--- src/rtl/pipe_stage_reg_pkg.sv ---
// Shared core defines: hart id width, NOP/bubble payload encodings and the
// per-stage payload pack/unpack helpers used at each pipe_stage_reg boundary.
// Latency: n/a (types, constants and pure functions only).
// Backpressure: n/a.
package pipe_stage_reg_pkg;

  // Hart configuration shared by every stage boundary.
  localparam int unsigned CORE_HART_ID_W = 2;
  localparam int unsigned CORE_NUM_HARTS = 1 << CORE_HART_ID_W;

  // Default stage payload width and drop counter width.
  localparam int unsigned PSR_DATA_W_DEF = 128;
  localparam int unsigned PSR_CNT_W_DEF  = 8;

  // Canonical NOP instruction (addi x0, x0, 0).
  localparam logic [31:0] CORE_NOP_INSN = 32'h0000_0013;

  // Source selector for loading a slot of the stage register.
  typedef enum logic [1:0] {
    SRC_NONE = 2'd0,  // slot becomes empty (bubble)
    SRC_MAIN = 2'd1,  // take the current main slot
    SRC_SKID = 2'd2,  // take the current skid slot
    SRC_IN   = 2'd3   // take the incoming entry
  } slot_src_e;

  // IF->ID stage bundle (128 bits).
  typedef struct packed {
    logic [31:0] pc;
    logic [31:0] insn;
    logic [31:0] pred_target;
    logic [30:0] rsvd;
    logic        pred_taken;
  } if_id_pld_t;

  // ID->EX stage bundle (128 bits).
  typedef struct packed {
    logic [31:0] pc;
    logic [31:0] insn;
    logic [31:0] rs1_val;
    logic [31:0] rs2_val;
  } id_ex_pld_t;

  // NOP encodings used as BUBBLE at each boundary: the payload carries a
  // real NOP so a bubble that leaks downstream is architecturally harmless.
  localparam if_id_pld_t IF_ID_NOP = '{pc: '0, insn: CORE_NOP_INSN,
                                       pred_target: '0, rsvd: '0,
                                       pred_taken: 1'b0};
  localparam id_ex_pld_t ID_EX_NOP = '{pc: '0, insn: CORE_NOP_INSN,
                                       rs1_val: '0, rs2_val: '0};

  function automatic logic [PSR_DATA_W_DEF-1:0] if_id_pack(input if_id_pld_t p);
    return p;
  endfunction

  function automatic if_id_pld_t if_id_unpack(input logic [PSR_DATA_W_DEF-1:0] d);
    return if_id_pld_t'(d);
  endfunction

  function automatic logic [PSR_DATA_W_DEF-1:0] id_ex_pack(input id_ex_pld_t p);
    return p;
  endfunction

  function automatic id_ex_pld_t id_ex_unpack(input logic [PSR_DATA_W_DEF-1:0] d);
    return id_ex_pld_t'(d);
  endfunction

endpackage

--- src/rtl/pipe_stage_reg.sv ---
// Hart-aware pipeline stage register: main slot + skid slot, per-hart kill,
// global flush and a saturating kill/drop counter.
// Latency: 1 cycle push->out_valid; 1 entry/cycle throughput while out_ready.
// Backpressure: in_ready = ~skid_valid & ~reset, registered-only (no
// out_ready->in_ready path); the skid slot absorbs the one in-flight entry.
//
// Ports:
//   clk, reset            clock, synchronous active-high reset
//   in_valid/in_ready     upstream handshake; in_hart_id, in_data payload
//   out_valid/out_ready   downstream handshake; out_hart_id, out_data payload
//   flush                 drop every entry (slots and incoming), not counted
//   kill_mask             per-hart invalidate of slots and incoming entry
//   hart_pending          per-hart "has a valid slot" decode
//   drop_cnt, drop_clr    saturating count of killed entries, sync clear
module pipe_stage_reg
  import pipe_stage_reg_pkg::*;
#(
  parameter int unsigned         DATA_W    = PSR_DATA_W_DEF,
  parameter int unsigned         HART_ID_W = CORE_HART_ID_W,
  parameter logic [DATA_W-1:0]   BUBBLE    = {DATA_W{1'b0}},
  parameter int unsigned         CNT_W     = PSR_CNT_W_DEF,
  localparam int unsigned        NUM_HARTS = 1 << HART_ID_W
) (
  input  logic                 clk,
  input  logic                 reset,

  input  logic                 in_valid,
  output logic                 in_ready,
  input  logic [HART_ID_W-1:0] in_hart_id,
  input  logic [DATA_W-1:0]    in_data,

  output logic                 out_valid,
  input  logic                 out_ready,
  output logic [HART_ID_W-1:0] out_hart_id,
  output logic [DATA_W-1:0]    out_data,

  input  logic                 flush,
  input  logic [NUM_HARTS-1:0] kill_mask,
  output logic [NUM_HARTS-1:0] hart_pending,

  output logic [CNT_W-1:0]     drop_cnt,
  input  logic                 drop_clr
);

  // ---------------------------------------------------------------------
  // Slot state
  // ---------------------------------------------------------------------
  logic                 main_vld_q,  main_vld_d;
  logic [HART_ID_W-1:0] main_hart_q, main_hart_d;
  logic [DATA_W-1:0]    main_dat_q,  main_dat_d;

  logic                 skid_vld_q,  skid_vld_d;
  logic [HART_ID_W-1:0] skid_hart_q, skid_hart_d;
  logic [DATA_W-1:0]    skid_dat_q,  skid_dat_d;

  logic [CNT_W-1:0]     drop_cnt_q,  drop_cnt_d;

  // ---------------------------------------------------------------------
  // Kill counter: add 0..3 killed entries, saturating at all-ones.
  // Two guard bits so even CNT_W=1 cannot wrap before the compare.
  // ---------------------------------------------------------------------
  function automatic logic [CNT_W-1:0] add_kills_sat(
    input logic [CNT_W-1:0] cnt,
    input logic [2:0]       kills
  );
    logic [CNT_W+1:0] sum;
    sum = {2'b00, cnt}
        + (CNT_W+2)'(kills[0])
        + (CNT_W+2)'(kills[1])
        + (CNT_W+2)'(kills[2]);
    if (sum > {2'b00, {CNT_W{1'b1}}}) begin
      add_kills_sat = {CNT_W{1'b1}};
    end else begin
      add_kills_sat = sum[CNT_W-1:0];
    end
  endfunction

  // ---------------------------------------------------------------------
  // Handshake and kill qualification
  // ---------------------------------------------------------------------
  logic push, pop;
  logic main_kill, skid_kill, in_kill;
  logic main_keep, skid_keep, in_keep;

  // Only registered state (plus reset) feeds in_ready.
  assign in_ready = ~skid_vld_q & ~reset;

  assign push = in_valid & in_ready;
  assign pop  = main_vld_q & out_ready;

  assign main_kill = main_vld_q & kill_mask[main_hart_q];
  assign skid_kill = skid_vld_q & kill_mask[skid_hart_q];
  assign in_kill   = push & kill_mask[in_hart_id];

  // A killed main entry leaves regardless of pop, so a pop that coincides
  // with the kill is effectively ignored (nothing delivered).
  assign main_keep = main_vld_q & ~main_kill & ~pop;
  assign skid_keep = skid_vld_q & ~skid_kill;
  assign in_keep   = push & ~in_kill;

  // ---------------------------------------------------------------------
  // Slot source selection. Survivors are compacted in program order
  // (main, skid, incoming) into main then skid. At most two survive,
  // because a push is only possible while skid is empty.
  // ---------------------------------------------------------------------
  slot_src_e main_src, skid_src;

  always_comb begin
    main_src = SRC_NONE;
    skid_src = SRC_NONE;
    if (!flush) begin
      if (main_keep) begin
        main_src = SRC_MAIN;
      end else if (skid_keep) begin
        main_src = SRC_SKID;
      end else if (in_keep) begin
        main_src = SRC_IN;
      end

      if (main_keep && skid_keep) begin
        skid_src = SRC_SKID;
      end else if ((main_keep || skid_keep) && in_keep) begin
        skid_src = SRC_IN;
      end
    end
  end

  // ---------------------------------------------------------------------
  // Slot next-state muxes. An empty slot is always loaded with BUBBLE and
  // hart 0 so a flushed/killed slot never exposes stale payload.
  // ---------------------------------------------------------------------
  always_comb begin
    main_vld_d  = 1'b0;
    main_hart_d = '0;
    main_dat_d  = BUBBLE;
    case (main_src)
      SRC_MAIN: begin
        main_vld_d  = 1'b1;
        main_hart_d = main_hart_q;
        main_dat_d  = main_dat_q;
      end
      SRC_SKID: begin
        main_vld_d  = 1'b1;
        main_hart_d = skid_hart_q;
        main_dat_d  = skid_dat_q;
      end
      SRC_IN: begin
        main_vld_d  = 1'b1;
        main_hart_d = in_hart_id;
        main_dat_d  = in_data;
      end
      default: begin
        main_vld_d  = 1'b0;
        main_hart_d = '0;
        main_dat_d  = BUBBLE;
      end
    endcase
  end

  always_comb begin
    skid_vld_d  = 1'b0;
    skid_hart_d = '0;
    skid_dat_d  = BUBBLE;
    case (skid_src)
      SRC_SKID: begin
        skid_vld_d  = 1'b1;
        skid_hart_d = skid_hart_q;
        skid_dat_d  = skid_dat_q;
      end
      SRC_IN: begin
        skid_vld_d  = 1'b1;
        skid_hart_d = in_hart_id;
        skid_dat_d  = in_data;
      end
      default: begin
        skid_vld_d  = 1'b0;
        skid_hart_d = '0;
        skid_dat_d  = BUBBLE;
      end
    endcase
  end

  // ---------------------------------------------------------------------
  // Drop counter. Flushed entries are not counted; clear beats increment.
  // ---------------------------------------------------------------------
  always_comb begin
    drop_cnt_d = drop_cnt_q;
    if (drop_clr) begin
      drop_cnt_d = '0;
    end else if (!flush) begin
      drop_cnt_d = add_kills_sat(drop_cnt_q, {in_kill, skid_kill, main_kill});
    end
  end

  // ---------------------------------------------------------------------
  // Registers
  // ---------------------------------------------------------------------
  always_ff @(posedge clk) begin
    if (reset) begin
      main_vld_q  <= 1'b0;
      main_hart_q <= '0;
      main_dat_q  <= BUBBLE;
      skid_vld_q  <= 1'b0;
      skid_hart_q <= '0;
      skid_dat_q  <= BUBBLE;
      drop_cnt_q  <= '0;
    end else begin
      main_vld_q  <= main_vld_d;
      main_hart_q <= main_hart_d;
      main_dat_q  <= main_dat_d;
      skid_vld_q  <= skid_vld_d;
      skid_hart_q <= skid_hart_d;
      skid_dat_q  <= skid_dat_d;
      drop_cnt_q  <= drop_cnt_d;
    end
  end

  // ---------------------------------------------------------------------
  // Outputs
  // ---------------------------------------------------------------------
  assign out_valid   = main_vld_q;
  assign out_hart_id = main_hart_q;
  assign out_data    = main_dat_q;
  assign drop_cnt    = drop_cnt_q;

  always_comb begin
    hart_pending = '0;
    if (main_vld_q) hart_pending[main_hart_q] = 1'b1;
    if (skid_vld_q) hart_pending[skid_hart_q] = 1'b1;
  end

endmodule

--- config.mk ---
export PLATFORM = ihp-sg13g2
export DESIGN_NAME = pipe_stage_reg
export DESIGN_NICKNAME = d
export VERILOG_FILES = /design/src/rtl/pipe_stage_reg_pkg.sv /design/src/rtl/pipe_stage_reg.sv
export SDC_FILE = /design/constraint.sdc
export NUM_CORES = 1
export LEC_CHECK = 0
export ABC_AREA = 1
export BUFFER_PORTS_ARGS = -buffer_cell sg13g2_buf_4
export CORE_MARGIN = 35
export CORE_UTILIZATION = 50
export DETAILED_ROUTE_END_ITERATION = 12
export HOLD_SLACK_MARGIN = 0.12
export PLACE_DENSITY = 0.86
export RECOVER_POWER = 25
export SYNTH_ARGS = -nofsm -noshare
export SYNTH_HDL_FRONTEND = slang
export SYNTH_SLANG_ARGS = --single-unit
--- constraint.sdc ---
create_clock -name clk -period 3.15 [get_ports clk]
set_clock_uncertainty 0.2 [all_clocks]
set_input_delay 0.4725 -clock clk [delete_from_list [all_inputs] [get_ports clk]]
set_output_delay 0.4725 -clock clk [all_outputs]
set_load 0.01 [all_outputs]
==> impl_metrics.py <==
metrics = {
    "run_status": {
        "status": "finished clean",
    },
    "synthesis": {
        "synth_area_leader_cell": "dfrbpq_1",
        "synth_top_area_frac": 0.608,
        "synth_compound_area_frac": 0.186,
        "yosysMostFrequentCell": "nand2_1",
        "synth.area.mux_share": 0,
        "yosys_warnings": 1,
        "synth_flop_cell": "dfrbpq_1",
        "synth_seq_area_share": 0.608,
        "yosys.area_share.simple": 0.141,
        "ys_top_cells_by_area": "dfrbpq_1 (61%), a22oi_1 (9.7%), nand2_1 (9.4%)",
        "netlist_top_cells_count": "nand2_1 (281), dfrbpq_1 (270), a21oi_1 (203)",
        "ys_types": 27,
        "synth_comb_area_leader": "compound AO/OA/AOI/OAI gates",
        "netlist_instances": 1225,
        "synthXorXnorAreaFrac": 0.00134,
        "avgSynthCellArea_um2": 17.8,
        "ys_ff_latch": 270,
        "synth_area_um2": 21700,
    },
    "worst_setup_path": {
        "crit_chain": "dlygate4sd3_1, buf_4, nor2_2, and2_1, nand2_1, nor2_1, and2_1, buf_8, buf_4, buf_2, a22oi_1, a21oi_1, dlygate4sd3_1",
        "crit_required_ns": 3.13,
        "r2r-end": "out_data[80]$_SDFFE_PP0N_",
        "r2r_cells": 11,
        "path_delay_family": "buffers and inverters",
        "cp.depth": 13,
        "path_class": "in -> reg",
        "worst_ep_arrival_time_ns": 2.57,
        "crit_path_end_kind": "register",
        "endpoint": "out_data[80]$_SDFFE_PP0N_",
        "start_kind": "input port",
        "cpPeakStageDelay_ns": 0.38,
        "cpMaxStageDelayCell": "dlygate4sd3_1",
        "r2r_slack_ns": 0.61,
        "crit_start": "reset",
        "worstReg2RegStart": "skid_hart_q[0]$_SDFFE_PP0N_",
        "cp_max_fo": 8,
        "critPathBufInv": 6,
    },
    "pwr": {
        "p_leak_nw": 989,
        "ir_drop_mv": 5.03,
        "clkPwrFrac": 0.383,
        "power.density_nw_per_um2": 263,
        "switchingPower_mw": 1.20,
        "p_seq_frac": 0.581,
        "switching_share": 0.149,
        "combPwrFrac": 0.035,
        "p_int_mw": 6.84,
    },
    "floorplan": {
        "num_io_pins": 284,
        "core_um2": 42500,
        "start_util": 0.511,
        "placementRows": 54,
        "dieArea_um2": 77600,
        "taps": 0,
        "die_x_um": 279,
        "die-height_um": 279,
    },
    "placement": {
        "place_area_um2": 27800,
        "post-dp-hpwl_um": 45800,
        "place_inst": 1821,
        "dp_slack_ns": 0.607,
        "gp_congestion": 0.581,
        "port_buffers": 283,
    },
    "detailed_routing": {
        "wirelength_um": 60100,
        "via_per_inst": 5.83,
        "drtAntennaViolNets": 0,
        "drtPass1Iterations": 5,
        "drc": 0,
        "vias": 11400,
        "wl_per_cell_um": 30.6,
        "drt-initial-drc-count": 783,
    },
    "global_route": {
        "grt_antenna_before_repair": 0,
        "grt_max_degree": 9,
        "grt.overflow.total": 0,
        "grt_usage": 0.0981,
        "grt_pass1_vias": 11700,
        "grt_pass1_wl_um": 87900,
    },
    "sta": {
        "period_minus_slack_ns": 2.59,
        "drv_fanout": 0,
        "tightest_slew_ns": 0.321,
        "slew_headroom": 0.872,
        "post-route-period-util": 0.821,
        "max_freq_ghz": 0.387,
        "timing.final.max_slew_violations": 0,
        "fin_ws_ns": 0.565,
        "rsz0062_at_grt": "false",
        "setup-tns-final_ns": 0,
        "hold_viol_final": 0,
        "setup_viol": 0,
    },
    "layout": {
        "fin_cells": 1962,
        "antenna_cells": 0,
        "fin_nets": 2097,
        "final_area_um2": 30500,
        "fill_cells": 1790,
        "synthToLayoutAreaGrowth_pct": 40.4,
        "final_layout_size_suffix_gt1_frac": 0.132,
    },
    "cts": {
        "clock_sinks": 270,
        "cts_buffers": 43,
        "h-tree-depth": 3,
        "clkLatencyLatePin_ns": 0.31,
        "clock-root-buffer": "buf_8",
        "cts_tree": "done",
        "clockBufferDepth": 3,
        "cts_resized": 0,
        "path_clk_slew_ns": 0.03,
    },
    "hold_path": {
        "hold_path_class": "reg -> reg",
        "holdCritStartpoint": "out_data[59]$_SDFFE_PP0N_",
        "hold-path-cell-count": 2,
    },
    "flow_run": {
        "max_cap_viol_count": 0,
    },
}
==> metal layers <==
layer	routed length [µm]	vias to the layer above	share of wire	global-route usage
Metal5	36	-	0.00060	0
Metal3	25800	361	0.43	0.150
Metal1	-	5697	-	-
Metal2	32000	5385	0.53	0.250
Metal4	2170	4	0.036	0.00287
==> worst min-delay path by stage <==
stage | end
final | out_data[59]$_SDFFE_PP0N_
after detailed placement | skid_dat_q[125]$_SDFFE_PP0N_
after CTS | skid_dat_q[23]$_SDFFE_PP0N_
after floorplan | skid_dat_q[102]$_SDFFE_PP0N_
after global routing | skid_dat_q[47]$_SDFFE_PP0N_
after global placement | skid_dat_q[63]$_SDFFE_PP0N_
==> layout by cell type (no fill, tap or decap), types with 27 or more instances in the layout <==
master         instances
dlygate4sd3_1         91
buf_1                243
inv_1                 27
a22oi_1              194
nand2_1              281
buf_16                40
tiehi                270
dfrbpq_1             270
buf_4                181
nor2_1                80
a21oi_1              203
==> layout make-up <==
cell class / count / area [µm²] / share of cell area
clock buffer: 49 / 2030 / 0.0663
clock inverter: 1 / 7.26 / 0.000238
inverter: 31 / 176 / 0.00576
multi-input combinational: 815 / 7160 / 0.234
sequential: 270 / 13200 / 0.433
tie: 270 / 1960 / 0.0642
timing repair buffer: 526 / 5990 / 0.196
==> kinds of logic (layout without fill, tap and decap cells) <==
| kind of cell | count (synthesis) | in the layout |
|---|---|---|
| flip-flops | 270 | 270 |
| AO/OA/AOI/OAI | 408 | 408 |
| other | 1 | 270 |
| XOR/XNOR | 2 | 2 |
| AND/OR/NAND/NOR | 405 | 405 |
| buffers and inverters | 139 | 607 |
==> sequential cells by signal, summed over array words and instances, names as in the netlist <==
signal / count
drop_cnt: 8
out_data: 128
out_hart_id: 2
out_valid: 1
skid_dat_q: 128
skid_hart_q: 2
skid_vld_q: 1
==> worst min-delay path, cell delays in order, from the launching register on <==
cell and delay (ns):
dfrbpq_1 0.17, nand2_1 0.04, a21oi_1 0.06
==> power by group through the flow <==
| stage | combinational [mW] | clock (mW) | sequential, mW |
|---|---|---|---|
| finish | 0.282 | 3.08 | 4.68 |
| global route | 0.305 | 3.21 | 4.67 |
| CTS | 0.271 | 3.09 | 4.68 |
| detailed placement | 0.261 | 0 | 4.71 |
| global placement | 0.256 | 0 | 4.71 |
| floorplan | 0.0944 | 0 | 4.72 |
==> through the flow <==
| stage | power (mW) | utilization | hold slack [ns] |
|---|---|---|---|
| after floorplan | 4.81 | - | 0.0823 |
| after global placement | 4.97 | 0.653 | 0.0917 |
| after detailed placement | 4.98 | 0.653 | 0.0975 |
| after CTS | 8.04 | 0.733 | 0.121 |
| after global routing | 8.19 | 0.718 | 0.123 |
| final | 8.04 | 0.718 | 0.110 |
==> timing repair <==
| action | CTS | global route |
|---|---|---|
| setup endpoints to repair | 0 | 0 |
| hold buffers | 84 | 7 |
| endpoints found under the hold margin | 84 | 7 |
| setup buffers | 0 | 0 |
Power figures use the tool's default switching activity.
